File: src/rtl/proc_pkg.sv
// rtl/proc_pkg.sv - shared state encoding, opcode constants and width defaults
package proc_pkg;

    typedef enum logic {
        IDLE   = 1'b0,
        ACCESS = 1'b1
    } state_e;

    localparam int DATA_W_DEF = 16;
    localparam int ADDR_W_DEF = 16;

    localparam logic [3:0] OP_ADD = 4'b0000;
    localparam logic [3:0] OP_SUB = 4'b0001;
    localparam logic [3:0] OP_AND = 4'b0010;
    localparam logic [3:0] OP_OR  = 4'b0011;
    localparam logic [3:0] OP_XOR = 4'b0100;
    localparam logic [3:0] OP_SLL = 4'b0101;
    localparam logic [3:0] OP_SRL = 4'b0110;
    localparam logic [3:0] OP_LW  = 4'b1000;
    localparam logic [3:0] OP_SW  = 4'b1001;

endpackage

File: src/rtl/dmem_watchdog.sv
// rtl/dmem_watchdog.sv - counts cycles a memory request waits for ack; flags expiry
module dmem_watchdog #(
    parameter int LIMIT = 255
) (
    input  logic clk,
    input  logic rst,
    input  logic clr,
    input  logic en,
    output logic expired
);
    localparam int CNT_W = $clog2(LIMIT + 1);

    logic [CNT_W-1:0] cnt_q;
    logic [CNT_W-1:0] cnt_d;

    always_comb begin
        cnt_d = cnt_q;
        if (clr) begin
            cnt_d = '0;
        end else if (en) begin
            cnt_d = cnt_q + 1'b1;
        end
    end

    always_ff @(posedge clk) begin
        if (rst) begin
            cnt_q <= '0;
        end else begin
            cnt_q <= cnt_d;
        end
    end

    // Expiry fires on the LIMIT-th waiting cycle so the request stays up exactly LIMIT cycles.
    assign expired = en && (cnt_q == CNT_W'(LIMIT - 1));

endmodule

File: src/rtl/memory_access.sv
// rtl/memory_access.sv - LW/SW memory stage with req/ack data port; DMEM_TIMEOUT_EN adds a request watchdog
module memory_access
    import proc_pkg::*;
#(
    parameter int ADDR_W         = ADDR_W_DEF,
    parameter int DATA_W         = DATA_W_DEF,
    parameter int TIMEOUT_CYCLES = 255
) (
    input  logic              clk,
    input  logic              rst,
    input  logic              in_valid,
    output logic              in_ready,
    input  logic [ADDR_W-1:0] alu_result,
    input  logic [DATA_W-1:0] write_data,
    input  logic              mem_read,
    input  logic              mem_write,
    input  logic              mem_to_reg,
    input  logic              reg_write,
    input  logic [3:0]        rd,
    output logic              dmem_req,
    output logic              dmem_we,
    output logic [ADDR_W-1:0] dmem_addr,
    output logic [DATA_W-1:0] dmem_wdata,
    input  logic [DATA_W-1:0] dmem_rdata,
    input  logic              dmem_ack,
    output logic              wb_valid,
    output logic [DATA_W-1:0] wb_data,
    output logic              wb_reg_write,
    output logic [3:0]        wb_rd,
    output logic              err
);

    state_e            state_q, state_d;
    logic [ADDR_W-1:0] addr_q, addr_d;
    logic [DATA_W-1:0] wdata_q, wdata_d;
    logic              we_q, we_d;
    logic              mem_to_reg_q, mem_to_reg_d;
    logic              reg_write_q, reg_write_d;
    logic [3:0]        rd_q, rd_d;
    logic              req_q, req_d;
    logic              wb_valid_q, wb_valid_d;
    logic [DATA_W-1:0] wb_data_q, wb_data_d;
    logic              wb_reg_write_q, wb_reg_write_d;
    logic [3:0]        wb_rd_q, wb_rd_d;
    logic              err_q, err_d;

    logic accept;
    logic is_mem;
    logic timeout_hit;

    assign in_ready = (state_q == IDLE);
    assign accept   = in_valid && in_ready;
    assign is_mem   = mem_read || mem_write;

`ifdef DMEM_TIMEOUT_EN
    logic wd_clr;
    logic wd_en;

    // Counter sits cleared while idle, so it starts from zero on every entry to ACCESS.
    assign wd_clr = (state_q != ACCESS);
    assign wd_en  = (state_q == ACCESS) && !dmem_ack;

    dmem_watchdog #(
        .LIMIT (TIMEOUT_CYCLES)
    ) u_watchdog (
        .clk     (clk),
        .rst     (rst),
        .clr     (wd_clr),
        .en      (wd_en),
        .expired (timeout_hit)
    );
`else
    logic unused_timeout_cfg;

    assign unused_timeout_cfg = TIMEOUT_CYCLES[0];
    assign timeout_hit        = 1'b0;
`endif

    always_comb begin
        state_d        = state_q;
        addr_d         = addr_q;
        wdata_d        = wdata_q;
        we_d           = we_q;
        mem_to_reg_d   = mem_to_reg_q;
        reg_write_d    = reg_write_q;
        rd_d           = rd_q;
        req_d          = req_q;
        wb_valid_d     = 1'b0;
        wb_data_d      = wb_data_q;
        wb_reg_write_d = wb_reg_write_q;
        wb_rd_d        = wb_rd_q;
        err_d          = 1'b0;

        unique case (state_q)
            IDLE: begin
                if (accept) begin
                    if (!is_mem) begin
                        wb_valid_d     = 1'b1;
                        wb_data_d      = DATA_W'(alu_result);
                        wb_reg_write_d = reg_write;
                        wb_rd_d        = rd;
                    end else if (alu_result[0]) begin
                        wb_valid_d     = 1'b1;
                        wb_data_d      = DATA_W'(alu_result);
                        wb_reg_write_d = 1'b0;
                        wb_rd_d        = rd;
                        err_d          = 1'b1;
                    end else begin
                        addr_d       = alu_result;
                        wdata_d      = write_data;
                        we_d         = mem_write;
                        mem_to_reg_d = mem_to_reg;
                        reg_write_d  = reg_write;
                        rd_d         = rd;
                        req_d        = 1'b1;
                        state_d      = ACCESS;
                    end
                end
            end
            ACCESS: begin
                // Ack is checked before timeout so a coincident ack completes normally.
                if (req_q && dmem_ack) begin
                    req_d          = 1'b0;
                    wb_valid_d     = 1'b1;
                    wb_data_d      = mem_to_reg_q ? dmem_rdata : DATA_W'(addr_q);
                    wb_reg_write_d = reg_write_q && !we_q;
                    wb_rd_d        = rd_q;
                    state_d        = IDLE;
                end else if (timeout_hit) begin
                    req_d          = 1'b0;
                    wb_valid_d     = 1'b1;
                    wb_data_d      = DATA_W'(addr_q);
                    wb_reg_write_d = 1'b0;
                    wb_rd_d        = rd_q;
                    err_d          = 1'b1;
                    state_d        = IDLE;
                end
            end
            default: begin
                state_d = IDLE;
                req_d   = 1'b0;
            end
        endcase
    end

    always_ff @(posedge clk) begin
        if (rst) begin
            state_q        <= IDLE;
            addr_q         <= '0;
            wdata_q        <= '0;
            we_q           <= 1'b0;
            mem_to_reg_q   <= 1'b0;
            reg_write_q    <= 1'b0;
            rd_q           <= '0;
            req_q          <= 1'b0;
            wb_valid_q     <= 1'b0;
            wb_data_q      <= '0;
            wb_reg_write_q <= 1'b0;
            wb_rd_q        <= '0;
            err_q          <= 1'b0;
        end else begin
            state_q        <= state_d;
            addr_q         <= addr_d;
            wdata_q        <= wdata_d;
            we_q           <= we_d;
            mem_to_reg_q   <= mem_to_reg_d;
            reg_write_q    <= reg_write_d;
            rd_q           <= rd_d;
            req_q          <= req_d;
            wb_valid_q     <= wb_valid_d;
            wb_data_q      <= wb_data_d;
            wb_reg_write_q <= wb_reg_write_d;
            wb_rd_q        <= wb_rd_d;
            err_q          <= err_d;
        end
    end

    assign dmem_req     = req_q;
    assign dmem_we      = we_q;
    assign dmem_addr    = addr_q;
    assign dmem_wdata   = wdata_q;
    assign wb_valid     = wb_valid_q;
    assign wb_data      = wb_data_q;
    assign wb_reg_write = wb_reg_write_q;
    assign wb_rd        = wb_rd_q;
    assign err          = err_q;

endmodule

File: config.mk
export PLATFORM = asap7
export DESIGN_NAME = memory_access
export DESIGN_NICKNAME = d
export VERILOG_FILES = /design/src/rtl/proc_pkg.sv /design/src/rtl/dmem_watchdog.sv /design/src/rtl/memory_access.sv
export SDC_FILE = /design/constraint.sdc
export NUM_CORES = 1
export LEC_CHECK = 0
export ABC_AREA = 0
export BUFFER_PORTS_ARGS = -buffer_cell BUFx2_ASAP7_75t_R
export CORE_ASPECT_RATIO = 0.8
export CORE_MARGIN = 1
export CORE_UTILIZATION = 42
export CORNER = BC
export CTS_BUF_LIST = BUFx8_ASAP7_75t_R BUFx16f_ASAP7_75t_R
export CTS_CLUSTER_SIZE = 28
export DETAILED_ROUTE_END_ITERATION = 10
export PLACE_DENSITY = 0.78
export SLEW_MARGIN = 40
export SYNTH_ARGS = -nofsm -noshare
export SYNTH_HDL_FRONTEND = slang
export SYNTH_SLANG_ARGS = --single-unit
File: constraint.sdc
# times in ps, capacitances in fF
create_clock -name clk -period 180 [get_ports clk]
set_clock_uncertainty 15 [all_clocks]
set_input_delay 9 -clock clk [delete_from_list [all_inputs] [get_ports clk]]
set_output_delay 9 -clock clk [all_outputs]
set_load 1 [all_outputs]
File: asap7_excerpts/config.mk
# Excerpt of asap7/config.mk
# The design's config.mk overrides what is set with ?=.
export DONT_USE_CELLS          = *x1p*_ASAP7* *xp*_ASAP7*
export DONT_USE_CELLS          += SDF* ICG*
export MIN_ROUTING_LAYER       ?= M2
export MIN_CLK_ROUTING_LAYER   ?= M4
export MAX_ROUTING_LAYER       ?= M7
File: asap7_excerpts/tech.lef
# Excerpt of asap7/lef/asap7_tech_1x_201209.lef
LAYER M2
  TYPE ROUTING ;
  DIRECTION HORIZONTAL ;
  WIDTH 0.018 ;
  PITCH 0.045 0.036 ;
END M2
LAYER M3
  TYPE ROUTING ;
  DIRECTION VERTICAL ;
  PITCH 0.036 ;
  WIDTH 0.018 ;
END M3
LAYER M4
  TYPE ROUTING ;
  DIRECTION HORIZONTAL ;
  PITCH 0.048 ;
  WIDTH 0.024 ;
END M4
LAYER M5
  TYPE ROUTING ;
  DIRECTION VERTICAL ;
  PITCH 0.048 ;
  WIDTH 0.024 ;
END M5
LAYER M6
  TYPE ROUTING ;
  DIRECTION HORIZONTAL ;
  PITCH 0.064 ;
  WIDTH 0.032 ;
END M6
LAYER M7
  TYPE ROUTING ;
  DIRECTION VERTICAL ;
  PITCH 0.064 ;
  WIDTH 0.032 ;
  TYPE ROUTING ;
  DIRECTION VERTICAL ;
END M7
# Excerpt of asap7/lef/asap7sc7p5t_28_R_1x_220121a.lef
SITE asap7sc7p5t
  CLASS CORE ;
  SIZE 0.054 BY 0.270 ;
END asap7sc7p5t
File: asap7_excerpts/setRC.tcl
# Excerpt of asap7/setRC.tcl
# kohm/um and fF/um, for estimates until the routed wires are extracted.
set_layer_rc -layer M2 -resistance 4.62311E-02 -capacitance 1.84542E-01
set_layer_rc -layer M3 -resistance 3.63251E-02 -capacitance 1.53955E-01
set_layer_rc -layer M4 -resistance 2.03083E-02 -capacitance 1.89434E-01
set_layer_rc -layer M5 -resistance 1.93005E-02 -capacitance 1.71593E-01
set_layer_rc -layer M6 -resistance 1.18619E-02 -capacitance 1.76146E-01
set_layer_rc -layer M7 -resistance 1.25311E-02 -capacitance 1.47030E-01
set_wire_rc -signal -resistance 3.23151E-02 -capacitance 1.73323E-01
set_wire_rc -clock -resistance 5.13971E-02 -capacitance 1.44549E-01
File: asap7_excerpts/cells.lib
/* An excerpt, not the whole library; the values are those that the flow read. It holds, for a
   selection of cell families, the type with the most instances after synthesis (run 1). Some cells
   of the worst setup path after layout (run 1) are included. Some of that path's arcs have their
   delay table, with only the index points near the path's slews and loads. Of an arc's conditions,
   only those that set its delay on the path are kept. All files have the units and conditions of
   the first. Other cells, attributes and tables are omitted. */
/* asap7/lib/NLDM/asap7sc7p5t_INVBUF_RVT_FF_nldm_220122.lib.gz */
library (asap7sc7p5t_INVBUF_RVT_FF_nldm_211120) {
  delay_model : table_lookup;
  capacitive_load_unit (1,ff);
  leakage_power_unit : "1pW";
  time_unit : "1ps";
  voltage_unit : "1V";
  input_threshold_pct_fall : 50;
  input_threshold_pct_rise : 50;
  nom_temperature : 0;
  nom_voltage : 0.77;
  output_threshold_pct_fall : 50;
  output_threshold_pct_rise : 50;
  slew_lower_threshold_pct_fall : 10;
  slew_lower_threshold_pct_rise : 10;
  slew_upper_threshold_pct_fall : 90;
  slew_upper_threshold_pct_rise : 90;
  operating_conditions (PVT_0P77V_0C) {
    process : 1;
    temperature : 0;
    voltage : 0.77;
  }
  lu_table_template (delay_template_7x7_x1) {
    variable_1 : input_net_transition;
    variable_2 : total_output_net_capacitance;
  }
  cell (BUFx10_ASAP7_75t_R) {
    area : 0.20412;
    pin (Y) {
      direction : output;
      function : "A";
      timing () {
        related_pin : "A";
        timing_sense : positive_unate;
        timing_type : combinational;
        cell_fall (delay_template_7x7_x1) {
          index_1 ("10, 20, 40, 80");
          index_2 ("11.52, 23.04, 46.08, 92.16");
          values ( \
            "19.6198, 23.202, 29.4263, 41.002", \
            "23.0289, 26.5795, 32.8028, 44.3868", \
            "28.781, 32.426, 38.7152, 50.2992", \
            "36.8139, 40.6709, 47.1225, 58.8231" \
          );
        }
      }
    }
    pin (A) {
      direction : input;
      capacitance : 1.3354;
    }
  }
  cell (INVx1_ASAP7_75t_R) {
    area : 0.04374;
    leakage_power () {
      value : 32.6162;
    }
    pin (Y) {
      direction : output;
      function : "!A";
    }
    pin (A) {
      direction : input;
      capacitance : 0.683716;
    }
  }
  cell (INVx2_ASAP7_75t_R) {
    area : 0.05832;
    pin (Y) {
      direction : output;
      function : "!A";
      timing () {
        related_pin : "A";
        timing_sense : negative_unate;
        timing_type : combinational;
        cell_fall (delay_template_7x7_x1) {
          index_1 ("10, 20, 40, 80");
          index_2 ("1.44, 2.88");
          values ( \
            "5.5889, 7.70026", \
            "7.02784, 9.84565", \
            "8.81972, 12.6278", \
            "10.8972, 15.9492" \
          );
        }
      }
    }
    pin (A) {
      direction : input;
      capacitance : 1.32045;
    }
  }
}
/* asap7/lib/NLDM/asap7sc7p5t_OA_RVT_FF_nldm_211120.lib.gz */
library (asap7sc7p5t_OA_RVT_FF_nldm_211120) {
  lu_table_template (delay_template_7x7_x1) {
    variable_1 : input_net_transition;
    variable_2 : total_output_net_capacitance;
  }
  cell (OA211x2_ASAP7_75t_R) {
    area : 0.11664;
    leakage_power () {
      value : 109.87;
    }
    pin (Y) {
      direction : output;
      function : "(A1 * B * C) + (A2 * B * C)";
      timing () {
        related_pin : "B";
        timing_sense : positive_unate;
        timing_type : combinational;
        when : "(A1 * !A2 * C)";
        cell_rise (delay_template_7x7_x1) {
          index_1 ("5, 10, 20");
          index_2 ("1.44, 2.88");
          values ( \
            "19.9853, 22.859", \
            "21.0047, 23.8775", \
            "23.1398, 26.0131" \
          );
        }
      }
    }
    pin (A1) {
      direction : input;
      capacitance : 0.541166;
    }
    pin (A2) {
      direction : input;
      capacitance : 0.570419;
    }
    pin (B) {
      direction : input;
      capacitance : 0.437017;
    }
    pin (C) {
      direction : input;
      capacitance : 0.447261;
    }
  }
}
/* asap7/lib/NLDM/asap7sc7p5t_SIMPLE_RVT_FF_nldm_211120.lib.gz */
library (asap7sc7p5t_SIMPLE_RVT_FF_nldm_250407) {
  lu_table_template (delay_template_7x7) {
    variable_1 : input_net_transition;
    variable_2 : total_output_net_capacitance;
  }
  cell (NAND2x1_ASAP7_75t_R) {
    area : 0.08748;
    cell_leakage_power : 73.0228;
    leakage_power () {
      value : 73.0228;
    }
    pin (Y) {
      direction : output;
      function : "(!A) + (!B)";
      timing () {
        related_pin : "B";
        timing_sense : negative_unate;
        timing_type : combinational;
        cell_rise (delay_template_7x7) {
          index_1 ("20, 40");
          index_2 ("0.72, 1.44");
          values ( \
            "10.0462, 12.84", \
            "13.3297, 16.99" \
          );
        }
      }
    }
    pin (A) {
      direction : input;
      capacitance : 1.07898;
    }
    pin (B) {
      direction : input;
      capacitance : 1.08055;
    }
  }
  cell (OR4x2_ASAP7_75t_R) {
    area : 0.11664;
    pin (Y) {
      direction : output;
      function : "(A) + (B) + (C) + (D)";
      timing () {
        related_pin : "A";
        timing_sense : positive_unate;
        timing_type : combinational;
        cell_fall (delay_template_7x7) {
          index_1 ("10, 20, 40");
          index_2 ("1.44, 2.88, 5.76, 11.52");
          values ( \
            "28.9466, 32.2239, 37.4677, 46.0599", \
            "31.5545, 34.8224, 40.0703, 48.6542", \
            "37.1811, 40.4556, 45.665, 54.2559" \
          );
        }
      }
    }
    pin (A) {
      direction : input;
      capacitance : 0.656953;
    }
    pin (B) {
      direction : input;
      capacitance : 0.61397;
    }
    pin (C) {
      direction : input;
      capacitance : 0.611683;
    }
    pin (D) {
      direction : input;
      capacitance : 0.629715;
    }
  }
}
/* asap7/lib/NLDM/asap7sc7p5t_SEQ_RVT_FF_nldm_220123.lib */
library (asap7sc7p5t_SEQ_RVT_FF_nldm_220123) {
  lu_table_template (delay_template_7x7) {
    variable_1 : input_net_transition;
    variable_2 : total_output_net_capacitance;
  }
  cell (DFFHQNx1_ASAP7_75t_R) {
    area : 0.2916;
    leakage_power () {
      value : 150.698;
    }
    pin (QN) {
      direction : output;
      function : "IQN";
      timing () {
        related_pin : "CLK";
        timing_sense : non_unate;
        timing_type : rising_edge;
        cell_rise (delay_template_7x7) {
          index_1 ("10, 20");
          index_2 ("2.88, 5.76, 11.52");
          values ( \
            "44.0722, 53.2093, 69.1807", \
            "46.6707, 55.7888, 71.7458" \
          );
        }
      }
    }
    pin (CLK) {
      direction : input;
      capacitance : 0.52201;
    }
    pin (D) {
      direction : input;
      capacitance : 0.62135;
    }
    ff (IQN,IQNN) {
      clocked_on : "CLK";
      next_state : "!D";
    }
  }
}
Cells and area after synthesis (run 1), for the excerpt's cell types
{ "synth_cell_usage": {"columns": ["lib_cell", "n", "area_um2"], "rows": [
  ["DFFHQNx1", 63, 18.371],
  ["INVx1", 62, 2.712],
  ["NAND2x1", 43, 3.762],
  ["OA211x2", 39, 4.549],
  ["INVx2", 1, 0.058],
  ["other types (21)", 155, 16.913],
  ["total", 363, 46.364]
]} }

Slew, load and delay along the final worst setup path (run 1)
Loads are pin plus wire capacitance. Wire resistance can move a delay away from a plain table lookup.
{ "layout_launch": {"path_kind": "register -> register", "launch_clk_at_ps": 38.8} }
{ "layout_arcs": {"columns": ["lib_cell", "arc", "edges", "input_wire_delay_ps", "input_slew_ps", "output_load_fF", "arc_delay_ps", "out_arrival_ps"], "rows": [
  ["DFFHQNx1", "CLK->QN", "rise->rise", 0.0, 11.1, 3.75, 47.0, 85.8],
  ["INVx2", "A->Y", "rise->fall", 0.3, 31.6, 1.60, 8.4, 94.4],
  ["OR4x2", "A->Y", "fall->fall", 0.1, 10.6, 4.33, 34.7, 129.3],
  ["BUFx10", "A->Y", "fall->fall", 0.6, 20.8, 28.62, 24.5, 154.4],
  ["NAND2x1", "B->Y", "fall->rise", 8.7, 35.2, 0.63, 12.1, 175.2],
  ["OA211x2", "B->Y", "rise->rise", 0.1, 13.0, 0.70, 20.2, 195.4]
]} }
{ "layout_capture": {"arrival_ps": 195.4, "t_required_ps": 196.5, "setup_slack_ps": 1.1} }

==> flow_summary.ini, run 1 <==
[power_and_ir_drop]
leakage_nw = 42.96
p_total_mw = 1.592
vdd_drop_max_mv = 7.928
powerDensity_nw_per_um2 = 23550

[cells_and_area]
nFillCells = 529
final_util = 0.6282
syn_to_final_growth_pct = 45.76
final_common_cell = BUFx2
fin_cells = 671
diodes = 0
drive_above_1_share = 0.6335
final_cell_mix = BUFx2, DFFHQNx1, INVx1, NAND2x1, OA211x2
multi_input_area_um2 = 22.25
seqCellArea_um2 = 18.37
nets = 658
postLayoutCellArea_um2 = 67.58

[grt]
overflow = 0
grt_max_degree = 49
grt_pass1_vias = 4095
grt.total_usage = 0.09278
grt_pass1_wl_mm = 1.865

[route]
dr_wl_m4_um = 117
dr.pass1.iters = 4
wire_per_inst_um = 1.779
ant_nets = 0
drt_iter0_markers = 60
highest_layer = M5
wl_m2_um = 432
wl_mm = 1.194
viasPerCell = 6.255
via_count = 4197
post-route-drc-count = 0
dr_wl_m3_um = 572

[placement]
portBuffers = 116
dp_hpwl_um = 752.9
dpl.cell_count = 530
place_ws_ps = -2.470
place_area_um2 = 55.30
place.gp.congestion = 0.5420

[floorplanning]
initial_core_util = 0.4310
die_area_um2 = 156.7
chipHeight_um = 11.40
die_w_um = 13.75
ioPinCount = 118
core-area_um2 = 107.6
rows = 34

[sta]
min_period_ps = 178.9
whs_ps = 0.2977
rsz0062_at_grt = true
worst_slew_pin_slew_ps = 80.69
slew_headroom = 0.7478
slew_viol_final = 0
period_share = 0.9942
finalSetupTns_ps = 0
fmax_mhz = 5588
worst_slack_ps = 1.052
setup_viol = 0
final_hold_viol_count = 0

[run_status]
status = finished clean

[worst_setup_path]
slowest_delay_ps = 47
cp.arrival_ps = 195
cp-end-kind = flip-flop
required_ps = 196
path_cells = INVx2 > OR4x2 > BUFx10 > NAND2x1 > OA211x2
worst_setup_path_start_kind = flip-flop
worstSetupPathType = reg2reg
critPathTopFamily = flip-flops
crit_buf_inv = 2
cp_slowest_cell = DFFHQNx1
cp_max_fo = 30

[synth]
synth_compound_area_frac = 0.2711
yosys.area_share.adder = 0
ys_warn_count = 1
synth_simple_gate_area_frac = 0.2072
synth_comb_area_leader = compound AO/OA/AOI/OAI gates
yosys-top-cells-area = DFFHQNx1, OA211x2, NAND2x1
synthCells = 363
yosysTopAreaCellShare = 0.3962
avgSynthCellArea_um2 = 0.1277
synth_nets = 423
ys_ff_latch = 63
yosysTopAreaCell = DFFHQNx1
yosys.area_share.xor_xnor = 0
synth_area_um2 = 46.36
synth_sequential_area_ratio = 0.3962
synthDistinctLibCells = 26

[clock_tree]
cts_htree_levels = 3
clock-root-buffer = BUFx8
cts_tree = built
clk_pin_slew_ps = 11
numCtsBuffers = 9
cts_max_path_buffers = 2
clock_latency_ps = 39
clkSinkCount = 63

[flow_run]
maxCapViolations = 0

[worst_hold_path]
min_path_type = in2reg
[worst reg2reg max path, delay by kind of cell (launching register included)]
kind / cells / stage delay, ps
DFF: 1 / 47
buffers and inverters: 2 / 34
AOI/OAI and AO/OA: 1 / 20
and+or+nand+nor: 2 / 56
[cell usage after synthesis (all sizes together)]
| master | number |
|---|---|
| AND2 | 32 |
| AND3 | 1 |
| AND4 | 17 |
| AO21 | 19 |
| AO221 | 5 |
| AO32 | 1 |
| AOI21 | 1 |
| BUF | 30 |
| DFFHQN | 63 |
| INV | 63 |
| NAND2 | 43 |
| NOR2 | 2 |
| OA21 | 15 |
| OA211 | 39 |
| OA31 | 15 |
| OAI21 | 5 |
| OR2 | 8 |
| OR3 | 1 |
| OR4 | 2 |
| TIELO | 1 |
[what timing repair did]
action	in CTS	in global routing
gates resized for setup	0	3
hold buffers	110	14
endpoints found under the hold margin	61	14
setup buffers	0	1
endpoints found under the setup margin	0	19
[sequential cells by signal, indices dropped and copies added, names as in the netlist]
signal        cells
wb_data          16
mem_to_reg_q      1
dmem_wdata       16
rd_q              4
state_q           1
dmem_addr        15
wb_rd             4
err               1
dmem_we           1
reg_write_q       1
wb_valid          1
wb_reg_write      1
dmem_req          1
[final cells by class]
cell class / instances / area share
Clock buffer: 14 / 0.04272
Clock inverter: 2 / 0.001726
Inverter: 63 / 0.04099
Multi-Input combinational cell: 206 / 0.3292
Sequential cell: 63 / 0.2718
Tap cell: 68 / 0.02934
Tie cell: 1 / 0.0006472
Timing Repair Buffer: 254 / 0.2835
[metal layers]
metal	GRT usage	vias up
M7	0	-
M6	0	0
M5	0.03637	0
M4	0.03955	85
M3	0.1856	289
M2	0.1920	2150
M1	-	1673
[cells by family after synthesis]
logic type | after synthesis
buffers and inverters | 93
DFF | 63
and+or+nand+nor | 106
AOI/OAI and AO/OA | 100
other | 1
[worst paths after layout]
path	slack, ps	endpoint	from	cells after the start
max	1	rd_q[0]	state_q	5
min	0.3	dmem_addr[3]	alu_result[3]	4
max reg2reg	1	rd_q[0]	state_q	5
min reg2reg	33	wb_rd[2]	wb_rd[2]	2
[power by group]
part	total [mW]	internal [mW]	switching (mW)
Combinational	0.342	0.196	0.145
Clock	0.646	0.427	0.218
Sequential	0.604	0.582	0.0223
Note: power is estimated with default switching activity, not from simulation.
==> inputs of run 2 (changes only) <==
Settings changed: BUFFER_PORTS_ARGS -buffer_cell BUFx2_ASAP7_75t_R to -buffer_cell BUFx3_ASAP7_75t_R.
==> flow_summary.ini, run 2 (same netlist as run 1, synthesis figures left out) <==
[sta]
whs_ps = 0.04176
fmax_mhz = 5597
worst_slew_pin_slew_ps = 47.96
period_share = 0.9925
final_hold_viol_count = 0
setup_viol = 0
slew_viol_final = 0
min_period_ps = 178.7
slew_headroom = 0.8501

[worst_setup_path]
worst_setup_path_start_kind = flip-flop
cp_slowest_cell = DFFHQNx2
cp.arrival_ps = 194
cp_max_fo = 30
path_cells = INVx2 > OR4x2 > BUFx10 > NAND2x1 > OA211x2
slowest_delay_ps = 46
cp-end-kind = flip-flop
required_ps = 195
worstSetupPathType = reg2reg

[route]
ant_nets = 0
post-route-drc-count = 0
dr.pass1.iters = 4
wl_mm = 1.185
viasPerCell = 6.187
wl_m2_um = 438
via_count = 4201
dr_wl_m4_um = 125
dr_wl_m3_um = 558
wire_per_inst_um = 1.745
drt_iter0_markers = 88

[cells_and_area]
multi_input_area_um2 = 22.19
final_cell_mix = BUFx2, BUFx3, INVx1, DFFHQNx1, NAND2x1
final_common_cell = BUFx2
nFillCells = 483
fin_cells = 679
final_util = 0.6404
seqCellArea_um2 = 18.39
diodes = 0
drive_above_1_share = 0.6350
syn_to_final_growth_pct = 48.59
nets = 666
postLayoutCellArea_um2 = 68.89

[worst_hold_path]
min_path_type = in2reg

[grt]
grt_pass1_wl_mm = 1.806
overflow = 0
grt_pass1_vias = 4018
grt_max_degree = 38
grt.total_usage = 0.08958

[clock_tree]
cts_htree_levels = 3
cts_tree = built
numCtsBuffers = 9
clock-root-buffer = BUFx8
clk_pin_slew_ps = 11
clock_latency_ps = 39
clkSinkCount = 63
cts_max_path_buffers = 2

[power_and_ir_drop]
p_sw_frac = 0.2633
pwr-share-seq = 0.427
powerDensity_nw_per_um2 = 20550
p_total_mw = 1.416
clkPwrFrac = 0.311
vdd_drop_max_mv = 6.874
switchingPower_uw = 372.7
leakage_nw = 45.20
pwr-share-comb = 0.262
intPower_mw = 1.043

[floorplanning]
chipHeight_um = 11.40
initial_core_util = 0.4310
rows = 34
die_w_um = 13.75
die_area_um2 = 156.7
core-area_um2 = 107.6
ioPinCount = 118

[flow_run]
maxCapViolations = 0

[placement]
place_area_um2 = 57.05
portBuffers = 116
dpl.cell_count = 530
dp_hpwl_um = 765.4
place.gp.congestion = 0.5359

[run_status]
status = finished clean
run 2: cell count changes in the layout (fill, tap and decap cells not counted), sizes merged:
cell / change
INV: +5
BUF: +3
run 2: worst paths after layout:
kind,start,endpoint,slack (ps),cells after the start
max,state_q,rd_q[2],1,5
min,alu_result[10],dmem_addr[10],0.04,4
max reg2reg,state_q,rd_q[2],1,5
min reg2reg,wb_rd[0],wb_rd[0],33,2
run 2: worst max-delay path: cells and delay by family, from the launching register on:
family,cells,cell delay (ps)
AND/OR/NAND/NOR,2,46
buffers and inverters,2,31
AO/OA/AOI/OAI,1,20
flip-flops,1,46
run 2: through the flow:
step	setup slack (ps)	setup TNS (ps)
3_5_place_dp	-3.982	-23.58
3_3_place_gp	-0.1821	-0.1821
6_report	1.345	0
5_1_grt	-1.447	-3.192
4_1_cts	1.774	0
2_1_floorplan	-1.463	-58.34
run 2: layout make-up:
cell class | instances | share of cell area
clock inverters | 7 | 0.005714
flip-flops and latches | 63 | 0.2669
inverters | 63 | 0.04021
repair buffers | 262 | 0.3128
multi-input cells | 206 | 0.3221
clock buffers | 9 | 0.02286
tie cells | 1 | 0.0006349
well taps | 68 | 0.02878
run 2: power by group through the flow:
stage	Combinational, mW	Sequential (mW)	Clock [mW]
after floorplan	0.199	0.618	0
after global placement	0.299	0.619	0
after detailed placement	0.302	0.619	0
after CTS	0.356	0.605	0.444
after global routing	0.386	0.606	0.460
final	0.370	0.605	0.441
run 2: metal layers:
layer	up-vias	part of all wire	track usage
M1	1689	-	-
M2	2144	0.37	0.1872
M3	291	0.47	0.1801
M4	77	0.11	0.03680
M5	0	0.052	0.03331
M6	0	0	0
M7	-	0	0
run 2: repair_timing:
| item | CTS | global route |
|---|---|---|
| endpoints found under the setup margin | 0 | 27 |
| setup buffers | 0 | 1 |
| hold buffers | 110 | 22 |
| resized for setup | 0 | 4 |
| endpoints found under the hold margin | 61 | 22 |
==> inputs of run 3 (changes only) <==
Settings changed: ABC_AREA 0 to 1, PLACE_DENSITY 0.78 to 0.77.
==> flow_summary.ini, run 3 <==
[synth]
ys_async_sr_fraction = 0
yosysTopAreaCellShare = 0.3512
synthDistinctLibCells = 22
synthCells = 445
synth_nets = 505
ys_warn_count = 1
yosysTopAreaCell = DFFHQNx1
ys_ff_latch = 63
ys_top_cells_by_count = NOR2x1, OAI21x1, INVx1
yosys-top-cells-area = DFFHQNx1, OAI21x1, NOR2x1
synth_area_um2 = 52.31
synth_most_common_cell = NOR2x1
synth_sequential_area_ratio = 0.3512
avgSynthCellArea_um2 = 0.1176
synthFlopType = DFFHQNx1

[grt]
top_usage_layer = M3
use_m3 = 0.1811
grt_pass1_wl_mm = 2.060
grt_pass1_vias = 4570
use_m4 = 0.03742
grt.total_usage = 0.09210
overflow = 0
grtUsagem2 = 0.1775
grt_max_degree = 29

[route]
ant_nets = 0
post-route-drc-count = 0
via_count = 4588
viasPerCell = 5.706
wire_per_inst_um = 1.644
wl_mm = 1.322
drt_iter0_markers = 82
dr.pass1.iters = 4

[worst_setup_path]
required_ps = 202
r2r_slack_ps = 1
critPathTopFamily = simple AND/OR/NAND/NOR gates
cp.arrival_ps = 200
reg2reg_from = state_q
cp-end-kind = flip-flop
path_cells = NAND2x2 > NOR2x2 > NAND2x2 > BUFx12f > AND2x2 > NOR2x1
cp_slowest_cell = DFFHQNx2
cp_common_cell = NAND2x2
cp-startpoint = state_q
worst_setup_path_start_kind = flip-flop
reg2reg_depth = 6
worstSetupPathType = reg2reg
slowest_delay_ps = 53
crit_buf_inv = 1
r2r-end = dmem_wdata[0]
cp_max_fo = 28

[clock_tree]
clock_latency_ps = 40
cts_htree_levels = 3
cts_tree = built
clkSinkCount = 63
clk_pin_slew_ps = 11
clock-root-buffer = BUFx8
numCtsBuffers = 9
cts_max_path_buffers = 2

[cells_and_area]
nFillCells = 549
nets = 788
fin_cells = 804
diodes = 0
seqCellArea_um2 = 18.39
syn_to_final_growth_pct = 51.95
final_common_cell = BUFx2
final_cell_mix = BUFx2, BUFx3, NOR2x1, OAI21x1, INVx1
multi_input_area_um2 = 28.52
drive_above_1_share = 0.4973

[sta]
whs_ps = 1.452
worst_slack_ps = 1.146
worst_slew_pin_slew_ps = 50.15
slew_headroom = 0.8433
min_period_ps = 178.9
rsz0062_at_grt = true
period_share = 0.9936
setup_viol = 0
fmax_mhz = 5591
final_hold_viol_count = 0
slew_viol_final = 0

[power_and_ir_drop]
vdd_drop_max_mv = 6.299
p_total_mw = 1.687
leakage_nw = 50.15
powerDensity_nw_per_um2 = 21220

[placement]
place.gp.congestion = 0.5247
dp_hpwl_um = 850.4
dpl.cell_count = 628
portBuffers = 116
place_ws_ps = -3.443

[run_status]
status = finished clean

[worst_hold_path]
holdPathEnd = wb_data[0]
min_path_type = in2reg
min_path_cells = 6
worstHoldStart = alu_result[0]

[floorplanning]
core-area_um2 = 120.7
die_w_um = 14.48
initial_core_util = 0.4333
rows = 36
die_area_um2 = 173.5
ioPinCount = 118
chipHeight_um = 11.98

[flow_run]
maxCapViolations = 0
[run 3: cell type report]
type / instances / area share
inverter: 66 / 0.03668
clock inverter: 3 / 0.002201
multi-input combinational: 286 / 0.3588
clock buffer: 12 / 0.02825
tap: 72 / 0.02641
tie: 1 / 0.0005503
sequential: 63 / 0.2313
timing repair buffer: 301 / 0.3158
[run 3: cells by family after synthesis]
kind of cell           count (synthesis)  synth area share
AND/OR/NAND/NOR                      180            0.3085
flip-flops                            63            0.3512
other                                  1         0.0008361
AO/OA/AOI/OAI                        106            0.2344
buffers and inverters                 95            0.1051
[run 3: worst max-delay path by stage]
stage	to	cells past startpoint	slack (ps)
5_1_grt	dmem_we	6	-2
3_5_place_dp	wb_data[4]	7	-3
6_report	dmem_wdata[0]	6	1
4_1_cts	wb_reg_write	6	3
2_1_floorplan	wb_data[10]	8	-1
3_3_place_gp	wb_data[4]	7	-2
[run 3: layer usage]
layer | part of all wire | routed length, µm | vias up
M1 | - | - | 1917
M2 | 0.34 | 455 | 2320
M3 | 0.49 | 642 | 247
M4 | 0.082 | 108 | 104
M5 | 0.087 | 115 | 0
M6 | 0 | 0 | 0
M7 | 0 | 0 | -
[run 3: where the power goes]
group	internal [mW]	leakage, nW	switching, mW	total, mW
clock network	0.330	2.10	0.205	0.535
registers	0.589	10.3	0.0327	0.621
logic	0.274	37.8	0.257	0.530
[run 3: per-stage QoR]
stage / utilization / cell area [µm²] / TNS, ps
floorplan: - / 52.43 / -20.80
global route: 0.6585 / 79.49 / -2.284
finish: 0.6585 / 79.49 / 0
CTS: 0.6371 / 76.91 / 0
global placement: 0.5390 / 65.07 / -4.763
detailed placement: 0.5390 / 65.07 / -45.36
[run 3: timing repair]
item / in CTS / in global routing
setup buffers: 0 / 1
gates resized for setup: 1 / 4
hold endpoints to repair: 63 / 31
setup endpoints to repair: 1 / 25
hold buffers: 129 / 31
[run 3: worst register-to-register path, stage delays in order, from the launching register on]
cell	delay, ps
DFFHQNx2	53
NAND2x2	17
NOR2x2	14
NAND2x2	20
BUFx12f	19
AND2x2	30
NOR2x1	8
